$ cat src/rtl/macc_issue_unit.sv
// Issue/writeback controller around a fixed-latency 64x64+128 MACC stage.
// Credit-based admission guarantees the result FIFO always has room for in-flight ops.
module macc_issue_unit #(
  parameter int MACC_LATENCY = 3,
  parameter int FIFO_DEPTH   = 8,
  parameter int TAG_W        = 5
) (
  input  logic               clock,
  input  logic               reset,
  input  logic               io_req_valid,
  output logic               io_req_ready,
  input  logic [1:0]         io_req_op,
  input  logic [63:0]        io_req_a,
  input  logic [63:0]        io_req_b,
  input  logic [63:0]        io_req_c,
  input  logic [TAG_W-1:0]   io_req_tag,
  output logic [63:0]        io_macc_mult1,
  output logic [63:0]        io_macc_mult2,
  output logic [127:0]       io_macc_add,
  input  logic [128:0]       io_macc_res,
  output logic               io_resp_valid,
  input  logic               io_resp_ready,
  output logic [63:0]        io_resp_data,
  output logic [TAG_W-1:0]   io_resp_tag
);

  localparam int PTR_W = (FIFO_DEPTH > 1) ? $clog2(FIFO_DEPTH) : 1;
  localparam int CNT_W = $clog2(FIFO_DEPTH + 1);

  localparam logic [1:0] OP_MADD  = 2'd0;
  localparam logic [1:0] OP_MSUB  = 2'd1;
  localparam logic [1:0] OP_UMULH = 2'd2;
  localparam logic [1:0] OP_MNEG  = 2'd3;

  logic             accept;
  logic             pop;
  logic             push;
  logic [63:0]      neg_a;
  logic [63:0]      res_slice;
  logic             unused_res_msb;

  logic [CNT_W-1:0] used;
  logic [CNT_W-1:0] fifo_count;
  logic [PTR_W-1:0] wr_ptr;
  logic [PTR_W-1:0] rd_ptr;
  logic [63:0]      fifo_data [FIFO_DEPTH];
  logic [TAG_W-1:0] fifo_tag  [FIFO_DEPTH];

  logic [MACC_LATENCY-1:0] trk_valid;
  logic [1:0]              trk_op  [MACC_LATENCY];
  logic [TAG_W-1:0]        trk_tag [MACC_LATENCY];

  function automatic logic [PTR_W-1:0] ptr_inc(input logic [PTR_W-1:0] p);
    return (p == PTR_W'(FIFO_DEPTH - 1)) ? '0 : p + PTR_W'(1);
  endfunction

  // Credits count everything accepted but not yet popped, in flight or buffered.
  assign io_req_ready  = !reset && (used < CNT_W'(FIFO_DEPTH));
  assign accept        = io_req_valid && io_req_ready;
  assign io_resp_valid = (fifo_count != '0);
  assign pop           = io_resp_valid && io_resp_ready;
  assign push          = trk_valid[MACC_LATENCY-1];
  assign neg_a         = ~io_req_a + 64'd1;

  assign io_resp_data  = fifo_data[rd_ptr];
  assign io_resp_tag   = fifo_tag[rd_ptr];

  always_comb begin
    io_macc_mult1 = '0;
    io_macc_mult2 = '0;
    io_macc_add   = '0;
    if (accept) begin
      io_macc_mult2 = io_req_b;
      case (io_req_op)
        OP_MADD: begin
          io_macc_mult1 = io_req_a;
          io_macc_add   = {64'b0, io_req_c};
        end
        OP_MSUB: begin
          io_macc_mult1 = neg_a;
          io_macc_add   = {64'b0, io_req_c};
        end
        OP_UMULH: io_macc_mult1 = io_req_a;
        OP_MNEG:  io_macc_mult1 = neg_a;
        default:  io_macc_mult1 = io_req_a;
      endcase
    end
  end

  assign res_slice = (trk_op[MACC_LATENCY-1] == OP_UMULH) ? io_macc_res[127:64]
                                                          : io_macc_res[63:0];
  assign unused_res_msb = io_macc_res[128];

  always_ff @(posedge clock) begin
    if (reset) begin
      trk_valid <= '0;
    end else begin
      trk_valid[0] <= accept;
      for (int i = 1; i < MACC_LATENCY; i++) begin
        trk_valid[i] <= trk_valid[i-1];
      end
    end
  end

  // Op/tag ride alongside the valid bit; they only matter where valid is set.
  always_ff @(posedge clock) begin
    trk_op[0]  <= io_req_op;
    trk_tag[0] <= io_req_tag;
    for (int i = 1; i < MACC_LATENCY; i++) begin
      trk_op[i]  <= trk_op[i-1];
      trk_tag[i] <= trk_tag[i-1];
    end
  end

  always_ff @(posedge clock) begin
    if (reset) begin
      used <= '0;
    end else begin
      case ({accept, pop})
        2'b10:   used <= used + CNT_W'(1);
        2'b01:   used <= used - CNT_W'(1);
        default: used <= used;
      endcase
    end
  end

  always_ff @(posedge clock) begin
    if (reset) begin
      wr_ptr     <= '0;
      rd_ptr     <= '0;
      fifo_count <= '0;
    end else begin
      if (push) begin
        wr_ptr <= ptr_inc(wr_ptr);
      end
      if (pop) begin
        rd_ptr <= ptr_inc(rd_ptr);
      end
      case ({push, pop})
        2'b10:   fifo_count <= fifo_count + CNT_W'(1);
        2'b01:   fifo_count <= fifo_count - CNT_W'(1);
        default: fifo_count <= fifo_count;
      endcase
    end
  end

  always_ff @(posedge clock) begin
    if (!reset && push) begin
      fifo_data[wr_ptr] <= res_slice;
      fifo_tag[wr_ptr]  <= trk_tag[MACC_LATENCY-1];
    end
  end

endmodule

$ cat config.mk
export PLATFORM = ihp-sg13g2
export DESIGN_NAME = macc_issue_unit
export DESIGN_NICKNAME = d
export VERILOG_FILES = /design/src/rtl/macc_issue_unit.sv
export SDC_FILE = /design/constraint.sdc
export NUM_CORES = 1
export LEC_CHECK = 0
export BUFFER_PORTS_ARGS = -buffer_cell sg13g2_buf_2
export CAP_MARGIN = 0
export CORE_ASPECT_RATIO = 2
export CORE_UTILIZATION = 50
export CTS_BUF_LIST = sg13g2_buf_16
export DETAILED_ROUTE_END_ITERATION = 8
export GPL_TIMING_DRIVEN = 0
export PLACE_DENSITY = 0.76
export SLEW_MARGIN = 5
export SYNTH_ARGS = -nofsm -noshare
export SYNTH_HDL_FRONTEND = slang
export SYNTH_SLANG_ARGS = --single-unit
$ cat constraint.sdc
create_clock -name clock -period 1.3 [get_ports clock]
set_input_delay 0.065 -clock clock [delete_from_list [all_inputs] [get_ports clock]]
set_output_delay 0.065 -clock clock [all_outputs]
set_load 0.01 [all_outputs]
$ cat ihp-sg13g2_excerpts/config.mk
# Some lines of ihp-sg13g2/config.mk
# The design's config.mk overrides what is set with ?=.
export DONT_USE_CELLS += \
sg13g2_lgcp_1 \
sg13g2_sighold \
sg13g2_slgcp_1 \
sg13g2_dfrbp_2
export IO_PLACER_V ?= Metal2
export IO_PLACER_H ?= Metal3
export CORE_MARGIN ?= 17.5
export PLACE_DENSITY ?= 0.65
export MIN_ROUTING_LAYER    ?= Metal2
export MAX_ROUTING_LAYER    ?= Metal5
$ cat ihp-sg13g2_excerpts/tech.lef
# Some lines of ihp-sg13g2/lef/sg13g2_tech.lef
LAYER Metal1
  TYPE ROUTING ;
  DIRECTION HORIZONTAL ;
  PITCH 0.42 ;
  WIDTH 0.16 ;
END Metal1
LAYER Metal2
  TYPE ROUTING ;
  DIRECTION VERTICAL ;
  PITCH 0.48 ;
  WIDTH 0.20 ;
END Metal2
LAYER Metal3
  TYPE ROUTING ;
  DIRECTION HORIZONTAL ;
  PITCH 0.42 ;
  WIDTH 0.20 ;
END Metal3
LAYER Metal4
  TYPE ROUTING ;
  DIRECTION VERTICAL ;
  PITCH 0.48 ;
  WIDTH 0.20 ;
END Metal4
LAYER Metal5
  TYPE ROUTING ;
  DIRECTION HORIZONTAL ;
  PITCH 0.42 ;
  WIDTH 0.20 ;
END Metal5
# Some lines of ihp-sg13g2/lef/sg13g2_stdcell.lef
SITE CoreSite
  CLASS CORE ;
  SIZE 0.48 BY 3.78 ;
END CoreSite
$ cat ihp-sg13g2_excerpts/setRC.tcl
# Some lines of ihp-sg13g2/setRC.tcl
# kohm/um and pF/um, for estimates until the routed wires are extracted.
set_layer_rc -layer Metal2 -resistance 2.53519E-03 -capacitance 1.69121E-04
set_layer_rc -layer Metal3 -resistance 1.54329E-03 -capacitance 1.82832E-04
set_layer_rc -layer Metal4 -resistance 6.31424E-04 -capacitance 1.66454E-04
set_layer_rc -layer Metal5 -resistance 6.84051E-04 -capacitance 8.57431E-05
set_wire_rc -signal -resistance 2.07259E-03 -capacitance 1.73072E-04
set_wire_rc -clock -resistance 2.48603E-03 -capacitance 1.44812E-04
$ cat ihp-sg13g2_excerpts/cells.lib
/* Excerpt of the cell library that the flow read, with its values unchanged. Cells: for some kinds
   of gate, the type with the most total area after synthesis (run 1). It also covers part of the
   worst setup path after layout (run 1). Delay tables are given for some arcs of that path, cut to
   the rows and columns near its slews and loads. Of an arc's conditions, only those that set its
   delay on the path are kept. The other tables are samples, cut to their first index points.
   Everything else is left out. */
/* ihp-sg13g2/lib/sg13g2_stdcell_typ_1p20V_25C.lib */
library (sg13g2_stdcell_typ_1p20V_25C) {
  delay_model : table_lookup;
  capacitive_load_unit (1,pf);
  leakage_power_unit : "1pW";
  time_unit : "1ns";
  voltage_unit : "1V";
  nom_temperature : 25;
  nom_voltage : 1.2;
  operating_conditions (sg13g2_stdcell_typ_1p20V_25C) {
    process : 1;
    temperature : 25;
    voltage : 1.2;
  }
  power_lut_template (POWER_7x7ds1) {
    variable_1 : input_transition_time;
    variable_2 : total_output_net_capacitance;
  }
  lu_table_template (TIMING_DELAY_7x7ds1) {
    variable_1 : input_net_transition;
    variable_2 : total_output_net_capacitance;
  }
  power_lut_template (passive_POWER_7x1ds1) {
    variable_1 : input_transition_time;
  }
  cell (sg13g2_a21oi_1) {
    area : 9.072;
    cell_leakage_power : 114.477;
    pin (Y) {
      direction : "output";
      function : "!((A1*A2)+B1)";
      max_capacitance : 0.3;
    }
    pin (A1) {
      direction : "input";
      capacitance : 0.00301392;
    }
    pin (A2) {
      direction : "input";
      capacitance : 0.00304949;
    }
    pin (B1) {
      direction : "input";
      capacitance : 0.00287829;
    }
  }
  cell (sg13g2_buf_16) {
    area : 45.36;
    pin (X) {
      direction : "output";
      function : "A";
      max_capacitance : 4.8;
      timing () {
        related_pin : "A";
        timing_sense : positive_unate;
        timing_type : combinational;
        cell_rise (TIMING_DELAY_7x7ds1) {
          index_1 ("0.0186, 0.0966, 0.174");
          index_2 ("0.001, 0.3744");
          values ( \
            "0.0559696, 0.129942", \
            "0.09361, 0.168776", \
            "0.118026, 0.195208" \
          );
        }
      }
    }
    pin (A) {
      direction : "input";
      capacitance : 0.0170499;
    }
  }
  cell (sg13g2_buf_2) {
    area : 9.072;
    pin (X) {
      direction : "output";
      function : "A";
      max_capacitance : 0.6;
      timing () {
        related_pin : "A";
        timing_sense : positive_unate;
        timing_type : combinational;
        cell_fall (TIMING_DELAY_7x7ds1) {
          index_1 ("0.0186, 0.0966, 0.174");
          index_2 ("0.001, 0.0468");
          values ( \
            "0.0610477, 0.122568", \
            "0.0973287, 0.160149", \
            "0.121182, 0.185907" \
          );
        }
      }
    }
    pin (A) {
      direction : "input";
      capacitance : 0.00261926;
    }
  }
  cell (sg13g2_dfrbpq_1) {
    area : 48.9888;
    cell_leakage_power : 510.516;
    pin (Q) {
      direction : "output";
      function : "IQ";
      max_capacitance : 0.3;
    }
    pin (CLK) {
      direction : "input";
      capacitance : 0.00276968;
      internal_power () {
        rise_power (passive_POWER_7x1ds1) {
          index_1 ("0.0186, 0.0966, 0.174");
          values ( \
            "0.0110468, 0.0106605, 0.0106869" \
          );
        }
      }
    }
    pin (D) {
      direction : "input";
      capacitance : 0.00141962;
    }
    pin (RESET_B) {
      direction : "input";
      capacitance : 0.00508666;
    }
    ff (IQ,IQN) {
      clear : "RESET_B'";
      clocked_on : "CLK";
      next_state : "D";
    }
  }
  cell (sg13g2_dfrbpq_2) {
    area : 50.8032;
    pin (Q) {
      direction : "output";
      function : "IQ";
      max_capacitance : 0.6;
      timing () {
        related_pin : "CLK";
        timing_sense : non_unate;
        timing_type : rising_edge;
        cell_rise (TIMING_DELAY_7x7ds1) {
          index_1 ("0.0186, 0.0966");
          index_2 ("0.078, 0.1296, 0.216");
          values ( \
            "0.282804, 0.354412, 0.474129", \
            "0.320311, 0.392013, 0.511729" \
          );
        }
      }
    }
    pin (CLK) {
      direction : "input";
      capacitance : 0.00277906;
    }
    pin (D) {
      direction : "input";
      capacitance : 0.00142328;
    }
    pin (RESET_B) {
      direction : "input";
      capacitance : 0.00513072;
    }
    ff (IQ,IQN) {
      clear : "RESET_B'";
      clocked_on : "CLK";
      next_state : "D";
    }
  }
  cell (sg13g2_mux2_2) {
    area : 19.9584;
    pin (X) {
      direction : "output";
      function : "(!S*A0)+(S*A1)";
      max_capacitance : 0.6;
      timing () {
        related_pin : "A1";
        timing_sense : positive_unate;
        timing_type : combinational;
        cell_fall (TIMING_DELAY_7x7ds1) {
          index_1 ("0.0966, 0.174");
          index_2 ("0.001, 0.0468, 0.078");
          values ( \
            "0.1503, 0.239162, 0.278747", \
            "0.178017, 0.268907, 0.308448" \
          );
        }
      }
    }
    pin (A0) {
      direction : "input";
      capacitance : 0.00277208;
    }
    pin (A1) {
      direction : "input";
      capacitance : 0.00287527;
    }
    pin (S) {
      direction : "input";
      capacitance : 0.00504218;
    }
  }
  cell (sg13g2_mux4_1) {
    area : 38.1024;
    cell_leakage_power : 464.975;
    pin (X) {
      direction : "output";
      function : "(A0*(!S0*!S1))+(A1*(S0*!S1))+(A2*(!S0*S1))+(A3*(S0*S1))";
      max_capacitance : 0.3;
      timing () {
        related_pin : "S0";
        timing_sense : negative_unate;
        timing_type : combinational;
        when : "(A2 * !A3 * S1)";
        cell_fall (TIMING_DELAY_7x7ds1) {
          index_1 ("0.0186, 0.0966, 0.174");
          index_2 ("0.001, 0.0234");
          values ( \
            "0.194835, 0.275779", \
            "0.234428, 0.315231", \
            "0.259685, 0.3404" \
          );
        }
      }
      internal_power () {
        related_pin : "S1";
        rise_power (POWER_7x7ds1) {
          index_1 ("0.0186, 0.0966, 0.174");
          index_2 ("0.001, 0.0234, 0.039");
          values ( \
            "0.00743647, 0.00773567, 0.00778137", \
            "0.00772987, 0.00809227, 0.00811607", \
            "0.00800182, 0.00827592, 0.00834792" \
          );
        }
      }
    }
    pin (A0) {
      direction : "input";
      capacitance : 0.0027824;
    }
    pin (A1) {
      direction : "input";
      capacitance : 0.00275974;
    }
    pin (A2) {
      direction : "input";
      capacitance : 0.00278105;
    }
    pin (A3) {
      direction : "input";
      capacitance : 0.00284281;
    }
    pin (S0) {
      direction : "input";
      capacitance : 0.00824878;
    }
    pin (S1) {
      direction : "input";
      capacitance : 0.00501805;
    }
  }
}
The excerpt's cells in the synthesized netlist (run 1)

Cells by type:

| cell                          | count | area of all instances (um^2) |
|---|---|---|
| dfrbpq_1                      | 593   | 29050.4 |
| mux4_1                        | 138   | 5258.1 |
| a21oi_1                       | 343   | 3111.7 |
| buf_2                         | 83    | 753.0 |
| buf_16                        | 2     | 90.7 |
| types not in the excerpt (32) | 1735  | 15683.6 |
| all cells                     | 2894  | 53947.5 |

Cell delays on the worst setup path of the routed design (run 1)

With extracted wires. A load is pins plus wire; the timer also models wire resistance, so a delay can differ from the table's value at that load.

Path type: reg2out
Launch clock arrival: 0.3228 ns

Arc by arc:

| cell     | timing arc | edge in and out | wire delay to the input (ns) | slew at the input (ns) | fanout | load capacitance (pF) | cell delay (ns) |
|---|---|---|---|---|---|---|---|
| dfrbpq_2 | CLK -> Q   | rise -> rise    | 0.0000                       | 0.0243                 | 5      | 0.0829                | 0.2902 |
| buf_16   | A -> X     | rise -> rise    | 0.0030                       | 0.1734                 | 8      | 0.1970                | 0.1548 |
| buf_8    | A -> X     | rise -> rise    | 0.0086                       | 0.0681                 | 3      | 0.0664                | 0.1047 |
| buf_16   | A -> X     | rise -> rise    | 0.0012                       | 0.0464                 | 8      | 0.1286                | 0.0911 |
| mux4_1   | S0 -> X    | rise -> fall    | 0.0068                       | 0.0472                 | 1      | 0.0213                | 0.2820 |
| mux2_2   | A1 -> X    | fall -> fall    | 0.0008                       | 0.0986                 | 1      | 0.0192                | 0.1861 |
| buf_2    | A -> X     | fall -> fall    | 0.0007                       | 0.0602                 | 1      | 0.0127                | 0.0962 |

Arrival: 1.5491 ns
Data required time: 1.2350 ns
Path slack: -0.3141 ns

==> run_results.csv, run 1 <==
group,metric,value,unit
clocking,cts_tree,"done",
drt,via_count,30410,
placement,place_worst_setup_slack,-1.159,ns
drt,wl_per_cell,41.19,um
floorplan,taps,0,
drt,wl_metal4,32990,um
clocking,cts.path.max_buffers,3,
placement,dp.cells,4330,
sta,tightest_slew,0.2711,ns
setup_path,r2r_setup_slack,-0.08,ns
setup_path,crit_path_end_kind,"output port",
sta,final.setup.worst_slack,-0.3141,ns
sta,finalHoldViolCount,0,
floorplan,die_h,499.5,um
drt,drc,0,
power,ir_drop,8636,uV
setup_path,crit_path_start_kind,"register",
sta,drv_slew,0,
setup_path,worstPathRequired,1.24,ns
sta,setup_viol,298,
power,leakage,2545,nW
floorplan,rows,122,
floorplan,io_pins,659,
final_layout,fillCellCount,3957,
drt,wl_metal2,89490,um
power,fin_total_pwr,52.76,mW
final_layout,syn_to_final_growth,48.13,%
floorplan,die_w,267.3,um
final_layout,fin_nets,4902,
clocking,cts_sinks,593,
power,power_density,660.2,nW/um^2
yosys,syn_area_per_cell,18.64,sq um
global_routing,grt_use_total,0.1622,
outcome,status,"finished, violations left",
outcome,violations,"fanout limit, setup timing",
sta,fmax,619.6,MHz
global_routing,grt_pass1_wl,239000,um
drt,drtPass1Iterations,8,
yosys,ys_types,37,
yosys,yosys_warnings,3,
clocking,clk_pin_slew,0.02,ns
placement,numPortBuffers,582,
clocking,clk_latency,0.34,ns
drt,dr_wl_metal3,65630,um
sta,maxSlewHeadroom,0.8919,
global_routing,globalRoute.totalOverflow,0,
final_layout,n_antenna_cell,0,
final_layout,drive_gt1_frac,0.2879,
yosys,synth-seq-cells,593,
min_path,hold_class,"input pin to register",
sta,fin_crit_sh,1.242,
global_routing,grt_pass1_vias,27480,
setup_path,crit_type,"register to output port",
clocking,htreeDepth,4,
placement,place.gp.congestion,0.6904,
final_layout,stdcell_count,4575,
sta,timing.hold.ws,0.05855,ns
drt,drtIter0Drc,3222,
sta,fin_crit,1.614,ns
yosys,syn_area,53950,sq um
global_routing,antenna_found_initial,0,
drt,finalWirelength,188500,um
final_layout,multi_input_area,22310,sq um
floorplan,core-area,106900,sq um
drt,routed_via_density,6.647,
drt,routed.top_layer,"Metal5",
job,maxCapViolations,0,
sta,rsz0062_at_grt,"true",
placement,hpwl,128700,um
yosys,netlist_instances,2894,
clocking,root_buffer,"buf_16",
drt,antenna_left,0,
yosys,seq_area_frac_synth,0.5385,
setup_path,crit_arrival,1.55,ns
clocking,cts_buffers,92,
sta,finalClockSkew,0.01428,ns
floorplan,start_util,0.5046,
final_layout,fin_util,0.7475,
sta,drv_fanout,1,
setup_path,crit_fanout,8,
final_layout,seqCellArea,29060,sq um
global_routing,grt_max_degree,17,
floorplan,die_area,133500,sq um
placed cells by master, fill, tap and decap left out, types with 21 or more instances in the layout:
cell type / synthesis / layout
nand2_1: 279 / 272
buf_1: 293 / 238
and2_1: 199 / 183
tiehi: 1 / 593
buf_4: 6 / 125
nand3_1: 22 / 22
a21oi_2: 1 / 40
xnor2_1: 21 / 21
tielo: 1 / 64
nor2_1: 330 / 286
mux4_1: 138 / 138
buf_16: 2 / 228
xor2_1: 41 / 41
buf_8: 1 / 158
mux2_1: 109 / 96
a21oi_1: 343 / 304
o21ai_1: 302 / 302
buf_2: 83 / 650
nor2_2: 0 / 44
dfrbpq_1: 593 / 585
final cells by class:
class	instances	area share
timing repair buffer	952	0.1726
inverter	12	0.0009763
multi-input combinational	1902	0.2792
buffer	360	0.06818
sequential	593	0.3637
clock inverter	1	0.00006811
tie	657	0.05967
clock buffer	98	0.05562
metal layers:
layer | track usage | vias up
Metal5 | 0 | -
Metal4 | 0.04569 | 63
Metal3 | 0.2025 | 2548
Metal2 | 0.4301 | 14620
Metal1 | - | 13180
flip-flops by register name, summed over array words and instances, names as in the netlist, named ones only:
| register | cells |
|---|---|
| wr_ptr | 3 |
| trk_op | 6 |
| trk_valid | 3 |
| fifo_data | 512 |
| used | 4 |
| fifo_tag | 40 |
| trk_tag | 15 |
| fifo_count | 4 |
| rd_ptr | 3 |
metrics by stage:
stage / cell area (sq um) / setup TNS [ns]
2_1_floorplan: 58700 / 0
3_3_place_gp: 63980 / -164.71
3_5_place_dp: 65430 / -505.36
5_1_grt: 79920 / -73.53
4_1_cts: 76790 / -44.92
6_report: 79920 / -43.45
logic make-up after synthesis:
logic type,count (synthesis),share of synthesized area
compound gates,649,0.1094
flops,593,0.5385
other cells,2,0.0002691
mux,247,0.1341
buf+inv,397,0.05832
simple gates,944,0.1427
xor+xnor,62,0.01668
what timing repair did:
item                                    in CTS  in global routing
setup buffers                               97                 73
pin swaps                                  156                 83
hold buffers                                 9                  2
resized for setup                          851                365
hold endpoints to repair                    10                  3
endpoints found under the setup margin     817                792
synthesized netlist by cell type:
master | n | area (sq um)
a221oi_1 | 1 | 14.52
nor2_1 | 330 | 2395
nand3_1 | 22 | 199.6
a21oi_1 | 343 | 3112
a21oi_2 | 1 | 14.52
tielo | 1 | 7.258
and3_1 | 4 | 50.80
buf_4 | 6 | 87.09
nand2b_1 | 14 | 127.0
o21ai_1 | 302 | 2740
mux4_1 | 138 | 5258
nor4_2 | 4 | 87.09
inv_1 | 12 | 65.32
nor4_1 | 12 | 130.6
nor2b_1 | 9 | 81.65
mux2_1 | 109 | 1978
tiehi | 1 | 7.258
a22oi_1 | 1 | 10.85
nand2_1 | 279 | 2025
and4_1 | 1 | 14.52
buf_1 | 293 | 2126
or3_1 | 15 | 190.5
a21o_1 | 1 | 12.70
nor3_2 | 4 | 65.32
dfrbpq_1 | 593 | 29050
or2_1 | 12 | 108.9
nand4_1 | 12 | 130.6
nand2_2 | 1 | 10.89
or4_1 | 5 | 72.58
buf_16 | 2 | 90.72
nor3_1 | 18 | 163.3
xor2_1 | 41 | 595.1
and2_1 | 199 | 1805
buf_2 | 83 | 753.0
buf_8 | 1 | 23.59
nand3b_1 | 3 | 38.10
xnor2_1 | 21 | 304.8
power breakdown:
group / internal, mW / total, mW / switching, mW
Combinational: 4.85 / 9.27 / 4.42
Clock: 10.9 / 16.8 / 5.82
Sequential: 26.2 / 26.7 / 0.532
Total: 42.0 / 52.8 / 10.8
critical path, stage by stage (launching register included):
cell	delay, ns
dfrbpq_2	0.29
buf_16	0.15
buf_8	0.10
buf_16	0.09
mux4_1	0.28
mux2_2	0.19
buf_2	0.10
path summary, 6_finish.rpt:
path,start,end,cells past startpoint
min reg2reg,trk_tag[0][5]$_DFF_P_,trk_tag[0][10]$_DFF_P_,0
max,register,io_resp_data[1],6
max reg2reg,wr_ptr[0]$_SDFFE_PP0P_,fifo_data[1][43]$_DFFE_PP_,9
min,io_macc_res[17],fifo_data[3][17]$_DFFE_PP_,4
Note: power is estimated with default switching activity, not from simulation.
==> inputs of run 2 (changes only) <==
--- a/config.mk
+++ b/config.mk
@@ -8,11 +8,11 @@
 export BUFFER_PORTS_ARGS = -buffer_cell sg13g2_buf_2
 export CAP_MARGIN = 0
 export CORE_ASPECT_RATIO = 2
-export CORE_UTILIZATION = 50
+export CORE_UTILIZATION = 56
 export CTS_BUF_LIST = sg13g2_buf_16
 export DETAILED_ROUTE_END_ITERATION = 8
 export GPL_TIMING_DRIVEN = 0
-export PLACE_DENSITY = 0.76
+export PLACE_DENSITY = 0.81
 export SLEW_MARGIN = 5
 export SYNTH_ARGS = -nofsm -noshare
 export SYNTH_HDL_FRONTEND = slang
==> constraint.sdc (replaced) <==
create_clock -name clock -period 1.6 [get_ports clock]
set_input_delay 0.08 -clock clock [delete_from_list [all_inputs] [get_ports clock]]
set_output_delay 0.08 -clock clock [all_outputs]
set_load 0.01 [all_outputs]
==> run 2 against run 1 <==
Effect of this change: the run still ends with fanout limit, setup timing unresolved; sequential power shrank 19%; final area decreased by 8.1%; via count is 7.3% lower; clock power decreased by 20%; total power down 21%; sequential share of layout area rose by 3.2 points; critical path depth is 4 higher; worst setup slack better by 0.31 ns; critical path type is now register to register.
==> run_results.csv, run 2 (synthesis gave the netlist of run 1 again) <==
group,metric,value,unit
sta,finalClockSkew,0.009525,ns
drt,drtIter0Drc,2652,
power,power_density,567.2,nW/um^2
floorplan,rows,115,
drt,routed.top_layer,"Metal5",
final_layout,final_common_cell,"buf_2",
placement,hpwl,121000,um
sta,fmax,621.7,MHz
placement,place_worst_setup_slack,-0.8176,ns
drt,routed_via_density,6.287,
clocking,cts.path.max_buffers,3,
sta,final.setup.worst_slack,-0.008443,ns
sta,rsz0062_at_grt,"true",
setup_path,crit_path_end_kind,"register",
floorplan,io_pins,659,
drt,via_count,28180,
final_layout,fin_nets,4809,
floorplan,core-area,95150,sq um
setup_path,crit_path_start_kind,"register",
clocking,cts_sinks,593,
sta,drv_slew,0,
drt,wl_per_cell,35.91,um
clocking,root_buffer,"buf_16",
placement,numPortBuffers,582,
min_path,hold_depth,4,
power,power.switching,8.183,mW
floorplan,start_util,0.5670,
drt,dr_wl_metal3,60070,um
clocking,cts_tree,"done",
floorplan,taps,0,
final_layout,layout_common_cells,"731 x buf_2, 593 x tiehi, 587 x dfrbpq_1",
setup_path,r2r_setup_slack,-0.008,ns
setup_path,crit_fanout,8,
drt,wl_metal4,19770,um
clocking,clk_pin_slew,0.03,ns
power,pwr-share-clk,0.323,
placement,place.gp.congestion,0.6900,
setup_path,crit_type,"register to register",
drt,finalWirelength,161000,um
power,p_int,33.46,mW
global_routing,globalRoute.totalOverflow,0,
clocking,htreeDepth,4,
sta,setup_viol,1,
final_layout,drive_gt1_frac,0.2345,
placement,placed_cell_area,65440,sq um
power,switching_share,0.1965,
final_layout,top_register,"fifo_data",
outcome,violations,"fanout limit, setup timing",
min_path,hold_class,"input pin to register",
sta,tns,-0.008443,ns
drt,antenna_left,0,
setup_path,worstPathRequired,1.75,ns
setup_path,crit_arrival,1.76,ns
setup_path,ff2ff_path_depth,10,
final_layout,fin_util,0.7717,
sta,drv_fanout,1,
power,ir_drop,12040,uV
global_routing,antenna_found_initial,0,
drt,drtPass1Iterations,5,
global_routing,grt_pass1_wl,222800,um
final_layout,reg_top3,"fifo_data x512, fifo_tag x40, trk_tag x15",
sta,finalHoldViolCount,0,
sta,fin_crit_sh,1.005,
power,leakage,1989,nW
power,power.share.sequential,0.520,
global_routing,grt_use_total,0.1675,
sta,maxSlewHeadroom,0.8670,
job,maxCapViolations,0,
sta,tightest_slew,0.3336,ns
global_routing,grt_max_degree,17,
final_layout,largest_register_ff_count,512,
drt,drc,0,
floorplan,die_h,473.9,um
floorplan,die_area,120600,sq um
floorplan,die_w,254.5,um
power,comb_power_share,0.158,
final_layout,fin_area,73430,sq um
clocking,cts_buffers,92,
outcome,status,"finished, violations left",
final_layout,syn_to_final_growth,36.10,%
final_layout,n_antenna_cell,0,
drt,wl_metal2,80920,um
clocking,clk_latency,0.33,ns
global_routing,grt_pass1_vias,26480,
sta,fin_crit,1.608,ns
run 2: changes by cell type in the layout (fill, tap and decap cells not counted), moves of 40 or more:
cell    before  now
buf_8      158   78
buf_16     228  130
buf_1      238  306
buf_4      125   64
nor2_2      44    4
nor2_1     286  326
buf_2      650  731
run 2: power groups by stage:
| stage | combinational, mW | sequential (mW) | clock, mW |
|---|---|---|---|
| final | 6.58 | 21.6 | 13.4 |
| after CTS | 6.11 | 21.6 | 13.3 |
| after detailed placement | 5.72 | 21.7 | 0 |
| after global placement | 5.49 | 21.7 | 0 |
| after global routing | 7.01 | 21.7 | 13.9 |
| after floorplan | 3.33 | 21.6 | 0 |
run 2: repair_timing:
action | 4_1_cts | 5_1_grt
endpoints found under the hold margin | 9 | 0
setup buffers | 35 | 26
gates resized for setup | 316 | 217
gates cloned | 0 | 0
endpoints found under the setup margin | 783 | 678
pin swaps | 14 | 30
hold buffers | 8 | 0
run 2: layout make-up:
class | count | area, sq um
sequential | 593 | 29060
multi-input combinational | 1902 | 21860
fill | 3666 | 21720
timing repair buffer | 849 | 9460
tie | 657 | 4768
clock buffer | 98 | 4445
buffer | 370 | 3743
inverter | 12 | 78.02
clock inverter | 1 | 5.443
run 2: per-layer routing:
layer,vias to the layer above,global-route usage
Metal5,-,0
Metal4,31,0.04103
Metal3,1800,0.2172
Metal2,13350,0.4402
Metal1,13000,-
run 2: final timing paths:
check,startpoint,to
setup / recovery,trk_valid[2]$_SDFF_PP0_,fifo_data[1][1]$_DFFE_PP_
hold / removal,io_resp_ready,fifo_count[1]$_SDFFE_PP0P_
setup reg to reg,trk_valid[2]$_SDFF_PP0_,fifo_data[1][1]$_DFFE_PP_
hold reg to reg,trk_tag[0][2]$_DFF_P_,trk_tag[0][7]$_DFF_P_
run 2: critical path, stage by stage (launching register included):
cell and delay, ns:
dfrbpq_1 0.17, buf_2 0.08, buf_2 0.13, nand2b_1 0.13
nor3_2 0.14, buf_4 0.15, buf_2 0.12, buf_8 0.11
buf_4 0.12, buf_8 0.10, a21oi_1 0.17
run 2: stage by stage:
| stage | cells | total power [mW] | hold slack [ns] |
|---|---|---|---|
| 6_report | 4482 | 41.65 | 0.09610 |
| 5_1_grt | 4482 | 42.58 | 0.03754 |
| 4_1_cts | 4463 | 41.05 | 0.04371 |
| 3_5_place_dp | 4332 | 27.44 | 0.1710 |
| 3_3_place_gp | 4131 | 27.17 | 0.1714 |
| 2_1_floorplan | 3549 | 24.94 | 0.1122 |
==> inputs of run 3 (changes only) <==
--- a/config.mk
+++ b/config.mk
@@ -5,10 +5,12 @@
 export SDC_FILE = /design/constraint.sdc
 export NUM_CORES = 1
 export LEC_CHECK = 0
-export BUFFER_PORTS_ARGS = -buffer_cell sg13g2_buf_2
+export BUFFER_PORTS_ARGS = -buffer_cell sg13g2_buf_4
 export CAP_MARGIN = 0
+export CELL_PAD_IN_SITES_DETAIL_PLACEMENT = 2
+export CELL_PAD_IN_SITES_GLOBAL_PLACEMENT = 2
 export CORE_ASPECT_RATIO = 2
-export CORE_UTILIZATION = 56
+export CORE_UTILIZATION = 38
 export CTS_BUF_LIST = sg13g2_buf_16
 export DETAILED_ROUTE_END_ITERATION = 8
 export GPL_TIMING_DRIVEN = 0
==> run 3 against run 2 <==
Effect of this change: the flow still finishes with violations (fanout limit, setup timing); flip-flop and latch count stayed put; routed wire length is 18% higher; worst hold slack better by 0.0059 ns; critical path type is now input pin to output port; combinational power is 16% higher; largest power group unchanged.
==> run_results.csv, run 3 (synthesis gave the netlist of run 1 again) <==
group,metric,value,unit
outcome,status,"finished, violations left",
outcome,violations,"fanout limit, setup timing",
floorplan,die_h,567.9,um
final_layout,layout_common_cells,"635 x buf_4, 593 x tiehi, 587 x dfrbpq_1",
final_layout,fin_nets,4833,
setup_path,path_cells,"buf_4 > nor4_2 > and3_1 > nand4_1 > buf_4 > buf_16 > or4_1 > a21oi_2 > nand2b_2 > buf_8",
sta,final.setup.worst_slack,-0.005744,ns
clocking,cts.path.max_buffers,3,
drt,wl_per_cell,42.30,um
floorplan,taps,0,
clocking,cts_tree,"done",
sta,maxSlewHeadroom,0.8731,
power,comb_power_share,0.178,
setup_path,cp-endpoint,"io_macc_mult1[63]",
final_layout,syn_to_final_growth,43.97,%
sta,fin_crit_sh,1.004,
setup_path,crit_fanout,3,
placement,dp.cells,4332,
setup_path,path_delay_family,"simple AND/OR/NAND/NOR gates",
setup_path,critPathMaxStageDelay,0.26,ns
final_layout,fin_area,77670,sq um
setup_path,crit_path_start_kind,"input pin",
power,leakage,4491,nW
placement,numPortBuffers,582,
final_layout,reg_top3,"fifo_data x512, fifo_tag x40, trk_tag x15",
final_layout,top_register,"fifo_data",
final_layout,seqCellArea,29060,sq um
global_routing,grt_use_total,0.1388,
setup_path,crit_buf_inv,4,
power,power.switching,8.668,mW
job,maxCapViolations,0,
drt,drc,0,
global_routing,busiest_layer,"Metal2",
setup_path,worstSetupStartpoint,"io_req_a[16]",
drt,finalWirelength,190600,um
global_routing,metal4_usage,0.008840,
setup_path,crit_type,"input pin to output port",
drt,drtPass1Iterations,5,
sta,drv_fanout,1,
clocking,clk_pin_slew,0.03,ns
clocking,cts_buffers,92,
floorplan,rows,140,
sta,fin_crit,1.606,ns
sta,timing.hold.ws,0.1020,ns
setup_path,crit_arrival,1.53,ns
sta,fmax,622.8,MHz
clocking,htreeDepth,4,
final_layout,fillCellCount,8278,
clocking,cts_sinks,593,
setup_path,crit_cells,10,
setup_path,worstReg2RegStart,"trk_valid[2]$_SDFF_PP0_",
power,switching_share,0.2019,
placement,hpwl,148800,um
placement,place.gp.congestion,0.6742,
power,pwr-share-clk,0.318,
sta,finalClockSkew,0.01677,ns
final_layout,drive_gt1_frac,0.2481,
floorplan,die_area,171200,sq um
drt,routed_via_density,6.034,
floorplan,core-area,140700,sq um
sta,setup_viol,1,
final_layout,n_antenna_cell,0,
power,power_density,552.8,nW/um^2
power,ir_drop,26840,uV
floorplan,start_util,0.3834,
clocking,root_buffer,"buf_16",
setup_path,crit_path_end_kind,"output port",
setup_path,slowest_stage,"nor4_2",
global_routing,grt_use_metal2,0.3786,
final_layout,stdcell_count,4506,
setup_path,ff2ff_path_depth,9,
drt,antenna_left,0,
setup_path,r2r_setup_slack,0.06,ns
floorplan,io_pins,659,
sta,tns,-0.005744,ns
power,power.share.sequential,0.504,
power,p_int,34.26,mW
clocking,clk_latency,0.35,ns
final_layout,multi_input_area,21930,sq um
floorplan,die_w,301.4,um
global_routing,antenna_found_initial,1,
min_path,hold_class,"input pin to register",
global_routing,grt_util_metal3,0.1861,
sta,tightest_slew,0.3183,ns
drt,drtIter0Drc,1750,
setup_path,reg2reg_to,"fifo_data[0][11]$_DFFE_PP_",
placement,place_worst_setup_slack,-0.9586,ns
global_routing,grt_max_degree,17,
global_routing,globalRoute.totalOverflow,0,
sta,rsz0062_at_grt,"true",
sta,finalHoldViolCount,0,
setup_path,worstPathRequired,1.52,ns
final_layout,largest_register_ff_count,512,
setup_path,worst_path_most_repeated_cell,"buf_4",
sta,drv_slew,0,
global_routing,grt_pass1_vias,27820,
global_routing,grt_pass1_wl,257700,um
final_layout,final_common_cell,"buf_4",
placement,placed_cell_area,68610,sq um
drt,via_count,27190,
run 3: worst min-delay path by stage:
stage	from	endpoint	slack, ns	cells past startpoint
floorplan	io_req_op[0]	trk_op[0][0]$_DFF_P_	0.11	0
CTS	io_resp_ready	fifo_count[1]$_SDFFE_PP0P_	0.01	4
detailed placement	io_req_tag[3]	trk_tag[0][3]$_DFF_P_	0.17	1
global placement	io_req_tag[4]	trk_tag[0][4]$_DFF_P_	0.17	1
finish	io_resp_ready	fifo_count[1]$_SDFFE_PP0P_	0.10	4
global route	io_resp_ready	fifo_count[1]$_SDFFE_PP0P_	0.03	4
run 3: layer usage:
metal	vias up	wire length [um]
Metal1	13050	-
Metal2	13430	109300
Metal3	697	72570
Metal4	10	8646
Metal5	-	58
run 3: area by class of cell:
type / instances / area share
Clock inverter: 1 / 0.00007008
Multi-Input combinational cell: 1902 / 0.2824
Sequential cell: 593 / 0.3742
Timing Repair Buffer: 875 / 0.1700
Clock buffer: 98 / 0.05723
Buffer: 368 / 0.05373
Inverter: 12 / 0.001005
Tie cell: 657 / 0.06139
run 3: per-stage QoR:
step | power, mW | util
floorplan | 24.94 | -
global placement | 28.12 | 0.4772
detailed placement | 28.42 | 0.4875
CTS | 42.49 | 0.5411
global route | 43.98 | 0.5519
finish | 42.93 | 0.5519
run 3: worst register-to-register path: cells and delay by family, from the launching register on:
kind	cells	stage delay [ns]
buf+inv	5	0.81
simple gates	3	0.32
flops	1	0.16
compound gates	1	0.08
run 3: power groups by stage:
stage	logic [mW]	registers, mW	clock network (mW)
after CTS	7.29	21.6	13.6
after global routing	8.14	21.7	14.2
after detailed placement	6.69	21.7	0
after global placement	6.42	21.7	0
after floorplan	3.33	21.6	0
final	7.65	21.6	13.7
run 3: what timing repair did:
action | in CTS | in global routing
hold endpoints to repair | 9 | 0
setup buffers | 52 | 39
resized for setup | 478 | 204
setup endpoints to repair | 809 | 685
hold buffers | 8 | 0
pin swaps | 18 | 29
